===== src/rtl/dilithium_pkg.sv =====
// -----------------------------------------------------------------------------
// dilithium_pkg
// Shared ML-DSA constants, coefficient types and small arithmetic helpers used
// by the z = y + cs1 compute/check slice.
//   Q          : modulus
//   N, L       : coefficients per polynomial, polynomials per vector
//   GAMMA1_VAL : 1 << GAMMA1
//   Z_BOUND    : GAMMA1_VAL - BETA, infinity-norm rejection bound
//   coeff_t    : stored signed coefficient (24 bits)
//   wide_t     : one extra bit, used for the exact sum before truncation
// -----------------------------------------------------------------------------
package dilithium_pkg;

    localparam int L          = 7;
    localparam int N          = 256;
    localparam int GAMMA1     = 19;
    localparam int BETA       = 120;
    localparam int Q          = 8380417;
    localparam int COEFF_W    = 24;
    localparam int NL         = N * L;
    localparam int ADDR_W     = $clog2(NL);
    localparam int GAMMA1_VAL = 1 << GAMMA1;
    localparam int Z_BOUND    = GAMMA1_VAL - BETA;
    localparam int WIDE_W     = COEFF_W + 1;

    typedef logic signed [COEFF_W-1:0] coeff_t;
    typedef logic signed [WIDE_W-1:0]  wide_t;
    typedef logic        [ADDR_W-1:0]  addr_t;

    typedef enum logic [1:0] {
        ST_IDLE  = 2'd0,
        ST_RUN   = 2'd1,
        ST_DRAIN = 2'd2,
        ST_DONE  = 2'd3
    } state_t;

    localparam addr_t               LAST_ADDR = addr_t'(NL - 1);
    localparam wide_t               Z_BOUND_W = wide_t'(Z_BOUND);
    localparam wide_t               Q_W       = wide_t'(Q);
    localparam logic [COEFF_W-1:0]  HALF_Q    = COEFF_W'((Q - 1) / 2);

    // Map a residue in [0,Q) to the centered range (-Q/2, Q/2].
    function automatic wide_t center_q(input logic [COEFF_W-1:0] r);
        wide_t rw;
        rw = $signed({1'b0, r});
        return (r > HALF_Q) ? (rw - Q_W) : rw;
    endfunction

    // |v| >= Z_BOUND on the untruncated sum.
    function automatic logic exceeds_bound(input wide_t v);
        return (v >= Z_BOUND_W) || (v <= -Z_BOUND_W);
    endfunction

endpackage


===== src/rtl/z_compute_check_if.sv =====
// -----------------------------------------------------------------------------
// z_compute_check_if
// BRAM-side bus of z_compute_check: two read ports (y, cs1) with 1-cycle
// registered-read latency and one write port (z).
//   master : the compute block (drives addresses and the z write)
//   slave  : the memories (return dout_y / dout_cs1)
// There is no valid/ready handshake: a read address presented before a clock
// edge returns its data after that edge; a write happens on every edge where
// we_z is high.
// -----------------------------------------------------------------------------
interface z_compute_check_if;
    import dilithium_pkg::*;

    addr_t              addr_y;
    coeff_t             dout_y;
    addr_t              addr_cs1;
    logic [COEFF_W-1:0] dout_cs1;
    logic               we_z;
    addr_t              addr_z;
    coeff_t             din_z;

    modport master (
        output addr_y, addr_cs1, we_z, addr_z, din_z,
        input  dout_y, dout_cs1
    );

    modport slave (
        input  addr_y, addr_cs1, we_z, addr_z, din_z,
        output dout_y, dout_cs1
    );

endinterface


===== src/rtl/z_compute_check_coeff.sv =====
// -----------------------------------------------------------------------------
// z_coeff_unit
// Two-stage registered pipe for one coefficient per cycle.
//   Stage A: sum = sext(y) + centered(cs1), kept at 25 bits.
//   Stage B: z = sum truncated to 24 bits, norm-violation flag, write address.
// Ports:
//   clk, rst_n          clock, async active-low reset
//   flush               kill both stages' valid bits on this edge
//   in_valid, in_addr   BRAM data valid this cycle, and the address it came from
//   in_y, in_cs1        BRAM read data
//   mid_valid           stage A holds a coefficient (used for drain detection)
//   out_valid           stage B holds a coefficient (drives the z write)
//   out_addr, out_z     z write address / data
//   out_viol            |sum| >= Z_BOUND for the coefficient in stage B
// -----------------------------------------------------------------------------
module z_coeff_unit
    import dilithium_pkg::*;
(
    input  logic               clk,
    input  logic               rst_n,
    input  logic               flush,
    input  logic               in_valid,
    input  addr_t              in_addr,
    input  coeff_t             in_y,
    input  logic [COEFF_W-1:0] in_cs1,
    output logic               mid_valid,
    output logic               out_valid,
    output addr_t              out_addr,
    output coeff_t             out_z,
    output logic               out_viol
);

    wide_t a_sum;
    addr_t a_addr;
    wide_t sum_next;

    assign sum_next = $signed({in_y[COEFF_W-1], in_y}) + center_q(in_cs1);

    always_ff @(posedge clk or negedge rst_n) begin
        if (!rst_n) begin
            mid_valid <= 1'b0;
            a_sum     <= '0;
            a_addr    <= '0;
            out_valid <= 1'b0;
            out_addr  <= '0;
            out_z     <= '0;
            out_viol  <= 1'b0;
        end else begin
            mid_valid <= in_valid & ~flush;
            out_valid <= mid_valid & ~flush;
            if (in_valid) begin
                a_sum  <= sum_next;
                a_addr <= in_addr;
            end
            if (mid_valid) begin
                // The bound is checked on the 25-bit sum, before truncation.
                out_z    <= $signed(a_sum[COEFF_W-1:0]);
                out_viol <= exceeds_bound(a_sum);
                out_addr <= a_addr;
            end
        end
    end

endmodule


===== src/rtl/z_compute_check.sv =====
// -----------------------------------------------------------------------------
// z_compute_check
// Streams y[i] and cs1[i] out of two BRAMs, writes z = y + centered(cs1) to
// the z BRAM and checks ||z||_inf < GAMMA1_VAL - BETA over all N*L
// coefficients.
// Ports:
//   clk, rst_n   clock, async active-low reset
//   start        begin a pass; only honoured in IDLE or DONE
//   done         level, high in DONE until the next accepted start
//   reject       sticky norm violation of the current pass, valid with done
//   bram         z_compute_check_if.master (y/cs1 reads, z write)
//   dbg_state    current FSM state
// Build option:
//   Z_EARLY_ABORT_EN  when defined, the first violating write ends the pass
//                     (data-dependent latency). Undefined: every coefficient
//                     is always processed, so latency is constant.
// Timing with start sampled at edge t: address k is driven after edge t+k
// (sampled by the BRAM at t+1+k), z[k] is written after edge t+3+k, and done
// rises at edge t+N*L+3.
// -----------------------------------------------------------------------------
module z_compute_check
    import dilithium_pkg::*;
(
    input  logic                clk,
    input  logic                rst_n,
    input  logic                start,
    output logic                done,
    output logic                reject,
    z_compute_check_if.master   bram,
    output state_t              dbg_state
);

    state_t state;
    addr_t  addr_q;
    addr_t  rd_addr;
    logic   issue_v;
    logic   rd_v;
    logic   abort;

    logic   mid_v;
    logic   out_v;
    logic   out_viol;
    addr_t  out_addr;
    coeff_t out_z;

`ifdef Z_EARLY_ABORT_EN
    assign abort = out_v & out_viol;
`else
    assign abort = 1'b0;
`endif

    z_coeff_unit u_coeff (
        .clk       (clk),
        .rst_n     (rst_n),
        .flush     (abort),
        .in_valid  (rd_v),
        .in_addr   (rd_addr),
        .in_y      (bram.dout_y),
        .in_cs1    (bram.dout_cs1),
        .mid_valid (mid_v),
        .out_valid (out_v),
        .out_addr  (out_addr),
        .out_z     (out_z),
        .out_viol  (out_viol)
    );

    assign bram.addr_y   = addr_q;
    assign bram.addr_cs1 = addr_q;
    assign bram.we_z     = out_v;
    assign bram.addr_z   = out_addr;
    assign bram.din_z    = out_z;
    assign dbg_state     = state;

    always_ff @(posedge clk or negedge rst_n) begin
        if (!rst_n) begin
            state   <= ST_IDLE;
            addr_q  <= '0;
            rd_addr <= '0;
            issue_v <= 1'b0;
            rd_v    <= 1'b0;
            done    <= 1'b0;
            reject  <= 1'b0;
        end else begin
            // rd_v marks BRAM data for the address driven in the previous cycle.
            rd_v <= issue_v & ~abort;
            if (issue_v) begin
                rd_addr <= addr_q;
            end
            if (out_v && out_viol) begin
                reject <= 1'b1;
            end

            case (state)
                ST_IDLE, ST_DONE: begin
                    if (start) begin
                        state   <= ST_RUN;
                        addr_q  <= '0;
                        issue_v <= 1'b1;
                        done    <= 1'b0;
                        reject  <= 1'b0;
                    end
                end
                ST_RUN: begin
                    if (abort) begin
                        state   <= ST_DONE;
                        issue_v <= 1'b0;
                        done    <= 1'b1;
                    end else if (addr_q == LAST_ADDR) begin
                        state   <= ST_DRAIN;
                        issue_v <= 1'b0;
                    end else begin
                        addr_q <= addr_q + 1'b1;
                    end
                end
                ST_DRAIN: begin
                    // The last write is leaving stage B on this edge when
                    // neither earlier stage holds data.
                    if (abort || (!rd_v && !mid_v)) begin
                        state <= ST_DONE;
                        done  <= 1'b1;
                    end
                end
                default: begin
                    state <= ST_IDLE;
                end
            endcase
        end
    end

endmodule


===== src/flat_wrapper.sv =====
// flat-port wrapper written by rule: the top's interface ports become plain ports
module z_compute_check_flat import dilithium_pkg::*;
  (clk, rst_n, start, done, reject, dbg_state, bram_addr_y, bram_addr_cs1, bram_we_z, bram_addr_z, bram_din_z, bram_dout_y, bram_dout_cs1);
  z_compute_check_if bram_i ();
  input  logic clk;
  input  logic rst_n;
  input  logic start;
  output logic done;
  output logic reject;
  output state_t dbg_state;
  output wire logic [$bits(bram_i.addr_y)-1:0] bram_addr_y;
  output wire logic [$bits(bram_i.addr_cs1)-1:0] bram_addr_cs1;
  output wire logic [$bits(bram_i.we_z)-1:0] bram_we_z;
  output wire logic [$bits(bram_i.addr_z)-1:0] bram_addr_z;
  output wire logic [$bits(bram_i.din_z)-1:0] bram_din_z;
  input wire logic [$bits(bram_i.dout_y)-1:0] bram_dout_y;
  input wire logic [$bits(bram_i.dout_cs1)-1:0] bram_dout_cs1;
  assign bram_addr_y = bram_i.addr_y;
  assign bram_addr_cs1 = bram_i.addr_cs1;
  assign bram_we_z = bram_i.we_z;
  assign bram_addr_z = bram_i.addr_z;
  assign bram_din_z = bram_i.din_z;
  assign bram_i.dout_y = bram_dout_y;
  assign bram_i.dout_cs1 = bram_dout_cs1;
  z_compute_check u_core (.clk(clk), .rst_n(rst_n), .start(start), .done(done), .reject(reject), .bram(bram_i), .dbg_state(dbg_state));
endmodule

===== config.mk =====
export PLATFORM = ihp-sg13g2
export DESIGN_NAME = z_compute_check_flat
export DESIGN_NICKNAME = d
export VERILOG_FILES = /design/src/rtl/dilithium_pkg.sv /design/src/rtl/z_compute_check_if.sv /design/src/rtl/z_compute_check_coeff.sv /design/src/rtl/z_compute_check.sv /design/src/flat_wrapper.sv
export SDC_FILE = /design/constraint.sdc
export NUM_CORES = 1
export LEC_CHECK = 0
export BUFFER_PORTS_ARGS = -buffer_cell sg13g2_buf_2
export CAP_MARGIN = 20
export CORE_ASPECT_RATIO = 2
export CORE_UTILIZATION = 45
export CTS_CLUSTER_DIAMETER = 80
export DETAILED_ROUTE_END_ITERATION = 8
export GPL_TIMING_DRIVEN = 1
export PLACE_DENSITY = 0.66
export SLEW_MARGIN = 20
export SYNTH_ARGS = -nofsm -noshare
export SYNTH_HDL_FRONTEND = slang
export SYNTH_HIERARCHICAL = 1
export SYNTH_SLANG_ARGS = --single-unit

===== constraint.sdc =====
create_clock -name clk -period 9.8 [get_ports clk]
set_clock_uncertainty 0.2 [all_clocks]
set_input_delay 1.96 -clock clk [delete_from_list [all_inputs] [get_ports clk]]
set_output_delay 1.96 -clock clk [all_outputs]
set_load 0.02 [all_outputs]

==> results of run 1 <==
[cell families after synthesis]
logic type / after synthesis / share of synthesized area (%)
flip-flops: 102 / 41.67
XOR/XNOR: 58 / 7.021
buffers and inverters: 96 / 6.083
other: 1 / 0.06053
AND/OR/NAND/NOR: 280 / 21.05
AO/OA/AOI/OAI: 156 / 13.36
multiplexers: 71 / 10.76
[tightest hold or removal path: stages, from the launching register on]
cell	delay [ns]
dfrbpq_1	0.18
a21oi_1	0.05
nor2_1	0.03
[path summary, 6_finish.rpt]
| kind | slack [ns] | cells after the start | startpoint | end |
|---|---|---|---|---|
| max | 3.67 | 18 | bram_dout_cs1[10] | u_core/u_coeff/a_sum[23] |
| min | 0.09 | 2 | u_core/reject | u_core/reject |
| max reg2reg | 8.19 | 6 | u_core/bram.addr_cs1[0] | u_core/bram.addr_cs1[6] |
| min reg2reg | 0.09 | 2 | u_core/reject | u_core/reject |
| max in group asynchronous | 6.65 | 6 | rst_n | u_core/u_coeff/out_z[3] |
| min in group asynchronous | 1.72 | 1 | rst_n | u_core/u_coeff/out_addr[10] |
[cells in the mapped netlist]
master / count
a21o_1: 14
a21oi_1: 56
a221oi_1: 19
a22oi_1: 18
and2_1: 20
and3_1: 6
and4_1: 3
and4_2: 1
buf_1: 45
buf_2: 12
buf_4: 5
buf_8: 2
dfrbpq_1: 102
inv_1: 32
mux2_1: 70
mux2_2: 1
nand2_1: 57
nand2b_1: 14
nand3_1: 31
nand3b_1: 5
nand4_1: 22
nor2_1: 62
nor2_2: 1
nor2b_1: 6
nor2b_2: 2
nor3_1: 19
nor4_1: 12
nor4_2: 2
o21ai_1: 49
or2_1: 9
or3_1: 2
or4_1: 6
tielo: 1
xnor2_1: 49
xor2_1: 9
[flip-flops by register name, indices dropped and copies added, names as in the netlist, 2 cells and up]
signal / cells
u_core/u_coeff/a_sum: 25
u_core/u_coeff/out_z: 24
u_core/bram.addr_cs1: 11
u_core/rd_addr: 11
u_core/u_coeff/a_addr: 11
u_core/u_coeff/out_addr: 11
u_core/dbg_state: 2
[power groups by stage]
stage               Sequential, mW  Combinational (mW)  Clock [mW]
CTS                          0.773               0.290       0.373
detailed placement           0.777               0.288           0
floorplan                    0.792               0.159           0
global placement             0.775               0.286           0
finish                       0.770               0.287       0.366
global route                 0.784               0.315       0.388
[layout make-up]
class	instances	share of cell area, %
Multi-Input combinational cell	565	45.88
Sequential cell	102	36.63
Timing Repair Buffer	164	10.22
Clock buffer	17	5.493
Inverter	32	1.277
Clock inverter	10	0.3990
Tie cell	2	0.1064
[per-stage QoR]
| step | total power [mW] | instance area (µm²) | hold slack (ns) | setup WS [ns] | utilization [%] |
|---|---|---|---|---|---|
| after global routing | 1.487 | 13640 | 0.1118 | 3.345 | 52.43 |
| after CTS | 1.436 | 13640 | 0.09325 | 3.730 | 52.43 |
| final | 1.423 | 13640 | 0.08948 | 3.666 | 52.43 |
| after global placement | 1.061 | 12840 | 0.07912 | 3.538 | 49.34 |
| after detailed placement | 1.065 | 12840 | 0.08396 | 3.426 | 49.34 |
| after floorplan | 0.9514 | 12000 | 0.03416 | 4.389 | - |
[per-layer routing]
layer | GRT usage [%] | vias to the layer above
Metal1 | - | 3009
Metal5 | 0 | -
Metal3 | 11.44 | 147
Metal2 | 22.24 | 2649
Metal4 | 0.2566 | 0
==> flow_metrics.env, run 1 <==
export IMPL_cp_common_cell="a221oi_1"
export IMPL_yosysTopAreaCell="dfrbpq_1"
export IMPL_maxCapViolCount=0
export IMPL_violations="fanout limit"
export IMPL_synth_area_leaders="dfrbpq_1 (42%), mux2_1 (11%), xnor2_1 (5.9%)"
export IMPL_ff_latch_area_mm2=0.004997
export IMPL_swShare_pct=23.20
export IMPL_taps=0
export IMPL_status="finished, violations left"
export IMPL_start_kind="input pin"
export IMPL_layout_drive_gt1_share_pct=15.25
export IMPL_viasPerCell=6.508
export IMPL_dp_cells=865
export IMPL_rsz0062_at_grt="no"
export IMPL_grtUsageTotal_pct=8.216
export IMPL_fin_crit_sh_pct=62.59
export IMPL_fin_cells=892
export IMPL_critPathMaxStageDelay_ns=0.43
export IMPL_clock_latency_ns=0.29
export IMPL_final_common_cell="buf_2"
export IMPL_p_leak_nw=844.2
export IMPL_dr_wl_metal4_um=942
export IMPL_crit_type="input pin to flip-flop"
export IMPL_slowest_stage="nand4_1"
export IMPL_relSlewSlack_pct=68.82
export IMPL_path_cells="buf_2 -> nor4_1 -> nand4_1 -> a21oi_1 -> a221oi_1 -> a221oi_1 -> nor4_1 -> a221oi_1 -> nor2_2 -> a221oi_1 -> a21oi_1 -> or4_1 -> a221oi_1 -> nand4_1 -> nand4_1 -> nand3_1 -> and4_1 -> or4_1"
export IMPL_gp_congestion=0.5209
export IMPL_worst_slew_pin_slew_ns=0.7817
export IMPL_area_delta_synth_final_pct=13.75
export IMPL_grt_pass1_wl_um=37540
export IMPL_max_freq_mhz=163.0
export IMPL_n_antenna_cell=0
export IMPL_cp_arrival_ns=6.11
export IMPL_grt_max_degree=17
export IMPL_ctsLongestPathBuffers=2
export IMPL_finalSetupViolCount=0
export IMPL_dieArea_mm2=0.03999
export IMPL_synth_distinct_cells=35
export IMPL_clockRootBuffer="buf_8"
export IMPL_syn_area_mm2=0.01199
export IMPL_num_vias=5805
export IMPL_ant_nets=0
export IMPL_fillerInstances=1523
export IMPL_grt_pass1_vias=5640
export IMPL_min_period_ns=6.134
export IMPL_crit_buf_inv=1
export IMPL_start_util_pct=46.09
export IMPL_ir_worst_vdd_v=0.0009670
export IMPL_p_per_area_mw_per_mm2=104.3
export IMPL_final_cell_mix="buf_2 (112), dfrbpq_1 (102), mux2_1 (70), nor2_1 (62), nand2_1 (57)"
export IMPL_p_clk_share_pct=25.8
export IMPL_tritoncts="done"
export IMPL_combPwrFrac_pct=20.1
export IMPL_cts_buffers=17
export IMPL_place_detailed_hpwl_um=19620
export IMPL_overflow=0
export IMPL_antenna_found_initial=0
export IMPL_synth_top_cell_area_share_pct=41.67
export IMPL_first_iter_violations=407
export IMPL_drv_fanout=1
export IMPL_end_kind="flip-flop"
export IMPL_cts_setup_buffers=0
export IMPL_top_layer="Metal4"
export IMPL_path_clk_slew_ns=0.03
export IMPL_metal3_length_um=9549
export IMPL_critPathMaxFanout=8
export IMPL_p_switching_mw=0.3301
export IMPL_clkSinkCount=102
export IMPL_wire_per_inst_um=26.96
export IMPL_fp_row_count=60
export IMPL_io_buffers=112
export IMPL_hold_viol=0
export IMPL_wl_metal2_um=13550
export IMPL_fin_nets=935
export IMPL_cp_required_ns=9.77
export IMPL_core_area_mm2=0.02602
export IMPL_ys_seq_area_share_pct=41.67
export IMPL_avgSynthCellArea_um2=15.70
export IMPL_final_setup_tns_ns=0
export IMPL_routed_wl_um=24050
export IMPL_ios=113
export IMPL_synth_seq_cells=102
export IMPL_yosys_warnings=5
export IMPL_multi_input_area_mm2=0.006258
export IMPL_dieHeight_um=265.9
export IMPL_finalMaxSlewViolations=0
export IMPL_cts_hold_buf=0
export IMPL_drc=0
export IMPL_critPathTopFamily="simple AND/OR/NAND/NOR gates"
export IMPL_cts_htree_levels=4
export IMPL_worstHoldPathType="flip-flop to flip-flop"
export IMPL_p_int_mw=1.092
export IMPL_synthCells=764
export IMPL_seq_power_share_pct=54.1
export IMPL_cts_resized=0
export IMPL_dieWidth_um=150.4
export IMPL_dr_pass1_iters=4
No activity file was read; power rests on OpenSTA's default activity.
==> run 2: changes to the inputs <==
--- a/config.mk
+++ b/config.mk
@@ -12,7 +12,7 @@
 export CTS_CLUSTER_DIAMETER = 80
 export DETAILED_ROUTE_END_ITERATION = 8
 export GPL_TIMING_DRIVEN = 1
-export PLACE_DENSITY = 0.66
+export PLACE_DENSITY = 0.69
 export SLEW_MARGIN = 20
 export SYNTH_ARGS = -nofsm -noshare
 export SYNTH_HDL_FRONTEND = slang
==> constraint.sdc (replaced) <==
create_clock -name clk -period 5.6 [get_ports clk]
set_clock_uncertainty 0.2 [all_clocks]
set_input_delay 1.12 -clock clk [delete_from_list [all_inputs] [get_ports clk]]
set_output_delay 1.12 -clock clk [all_outputs]
set_load 0.02 [all_outputs]
==> flow_metrics.env, run 2 (same netlist as run 1, synthesis figures left out) <==
export IMPL_io_buffers=112
export IMPL_num_vias=5792
export IMPL_fin_crit_sh_pct=90.67
export IMPL_max_freq_mhz=196.9
export IMPL_start_kind="input pin"
export IMPL_n_antenna_cell=0
export IMPL_final_setup_tns_ns=0
export IMPL_grt_pass1_vias=5477
export IMPL_dr_pass1_iters=4
export IMPL_cts_resized=0
export IMPL_dieArea_mm2=0.03999
export IMPL_ir_worst_vdd_v=0.003105
export IMPL_regMostFlops="u_core/u_coeff/a_sum"
export IMPL_p_per_area_mw_per_mm2=182.7
export IMPL_wl_metal2_um=13360
export IMPL_first_iter_violations=344
export IMPL_setup_ws_ns=0.5224
export IMPL_path_clk_slew_ns=0.03
export IMPL_dr_wl_metal4_um=940
export IMPL_hold_viol=0
export IMPL_finalSetupViolCount=0
export IMPL_cts_setup_buffers=0
export IMPL_grtUsageTotal_pct=8.001
export IMPL_top_regs="u_core/u_coeff/a_sum: 25 flops, u_core/u_coeff/out_z: 24 flops"
export IMPL_fin_nets=936
export IMPL_p_leak_nw=841.5
export IMPL_fillerInstances=1525
export IMPL_gp_congestion=0.5204
export IMPL_ios=113
export IMPL_final_cell_area_mm2=0.01365
export IMPL_dieHeight_um=265.9
export IMPL_crit_path_end="u_core/u_coeff/a_sum[23]"
export IMPL_cts_buffers=17
export IMPL_clock_latency_ns=0.30
export IMPL_drc=0
export IMPL_cp_arrival_ns=5.06
export IMPL_r2r_slack_ns=4.10
export IMPL_worst_slew_pin_slew_ns=0.6976
export IMPL_rsz0062_at_grt="no"
export IMPL_start_util_pct=46.09
export IMPL_finalMaxSlewViolations=0
export IMPL_violations="fanout limit"
export IMPL_fp_row_count=60
export IMPL_crit_type="input pin to flip-flop"
export IMPL_cp_required_ns=5.58
export IMPL_reg2reg_from="u_core/rd_v"
export IMPL_end_kind="flip-flop"
export IMPL_ctsLongestPathBuffers=2
export IMPL_cp_startpoint="bram_dout_cs1[20]"
export IMPL_taps=0
export IMPL_viasPerCell=6.486
export IMPL_antenna_found_initial=0
export IMPL_largest_reg_flops=25
export IMPL_final_common_cell="buf_2"
export IMPL_dieWidth_um=150.4
export IMPL_metal3_length_um=9481
export IMPL_status="finished, violations left"
export IMPL_r2r_cells=5
export IMPL_tritoncts="done"
export IMPL_cts_hold_buf=0
export IMPL_overflow=0
export IMPL_grt_pass1_wl_um=36330
export IMPL_area_delta_synth_final_pct=13.81
export IMPL_place_area_mm2=0.01284
export IMPL_place_detailed_hpwl_um=19430
export IMPL_cts_htree_levels=4
export IMPL_layout_drive_gt1_share_pct=15.23
export IMPL_relSlewSlack_pct=72.18
export IMPL_min_period_ns=5.078
export IMPL_core_area_mm2=0.02602
export IMPL_place_ws_ns=0.2806
export IMPL_clockRootBuffer="buf_8"
export IMPL_clkSinkCount=102
export IMPL_drv_fanout=1
export IMPL_power_mw=2.493
export IMPL_critPathMaxFanout=8
export IMPL_worstHoldPathType="flip-flop to flip-flop"
export IMPL_routed_wl_um=23790
export IMPL_grt_max_degree=17
export IMPL_final_core_utilization_pct=52.45
export IMPL_r2r_end="u_core/u_coeff/a_sum[9]"
export IMPL_maxCapViolCount=0
export IMPL_wire_per_inst_um=26.63
export IMPL_final_cell_mix="buf_2 (112), dfrbpq_1 (102), mux2_1 (70), nor2_1 (62), nand2_1 (57)"
export IMPL_ant_nets=0
run 2: cell count changes in the layout (fill, tap and decap cells not counted), sizes merged:
cell and change:
buf +1
run 2: power breakdown:
part / internal (mW) / switching, mW / total, mW
combinational: 0.233 / 0.267 / 0.500
clock: 0.433 / 0.205 / 0.638
sequential: 1.25 / 0.109 / 1.35
total: 1.91 / 0.581 / 2.49
run 2: stage by stage:
stage | hold WS, ns | instances
finish | 0.1035 | 893
global route | 0.1188 | 893
CTS | 0.1089 | 893
detailed placement | 0.09965 | 866
global placement | 0.09576 | 866
floorplan | 0.03416 | 765
run 2: layout make-up:
| class | count | area, µm² | area share, % |
|---|---|---|---|
| repair buffers | 165 | 1401 | 10.26 |
| inverters | 32 | 174.2 | 1.276 |
| clock inverters | 10 | 54.43 | 0.3988 |
| clock buffers | 17 | 749.3 | 5.491 |
| multi-input cells | 565 | 6258 | 45.85 |
| tie cells | 2 | 14.52 | 0.1064 |
| flip-flops and latches | 102 | 4997 | 36.61 |
run 2: how the worst min path moves through the flow:
stage          cells past startpoint               from  slack (ns)                       end
6_report                           2      u_core/reject        0.10             u_core/reject
5_1_grt                            1  u_core/rd_addr[5]        0.12  u_core/u_coeff/a_addr[5]
4_1_cts                            1  u_core/rd_addr[4]        0.11  u_core/u_coeff/a_addr[4]
3_5_place_dp                       2      u_core/reject         0.1             u_core/reject
3_3_place_gp                       2      u_core/reject         0.1             u_core/reject
2_1_floorplan                      0     u_core/issue_v        0.03               u_core/rd_v
run 2: worst max-delay path: stages:
cell	delay, ns
buf_2	0.10
nand4_1	0.22
nor4_2	0.28
a21oi_1	0.33
nor4_2	0.29
xor2_1	0.27
a221oi_1	0.22
o21ai_1	0.26
nor2_2	0.11
a221oi_1	0.23
a21oi_1	0.11
or4_1	0.30
a221oi_1	0.36
nand4_1	0.26
nand4_1	0.13
nand3_1	0.15
and4_1	0.12
or4_1	0.19
run 2: per-layer routing:
layer | global-route usage, % | part of all wire, % | up-vias
Metal3 | 11.00 | 40 | 140
Metal5 | 0 | 0.013 | -
Metal1 | - | - | 3020
Metal4 | 0 | 4.0 | 2
Metal2 | 22.08 | 56 | 2630
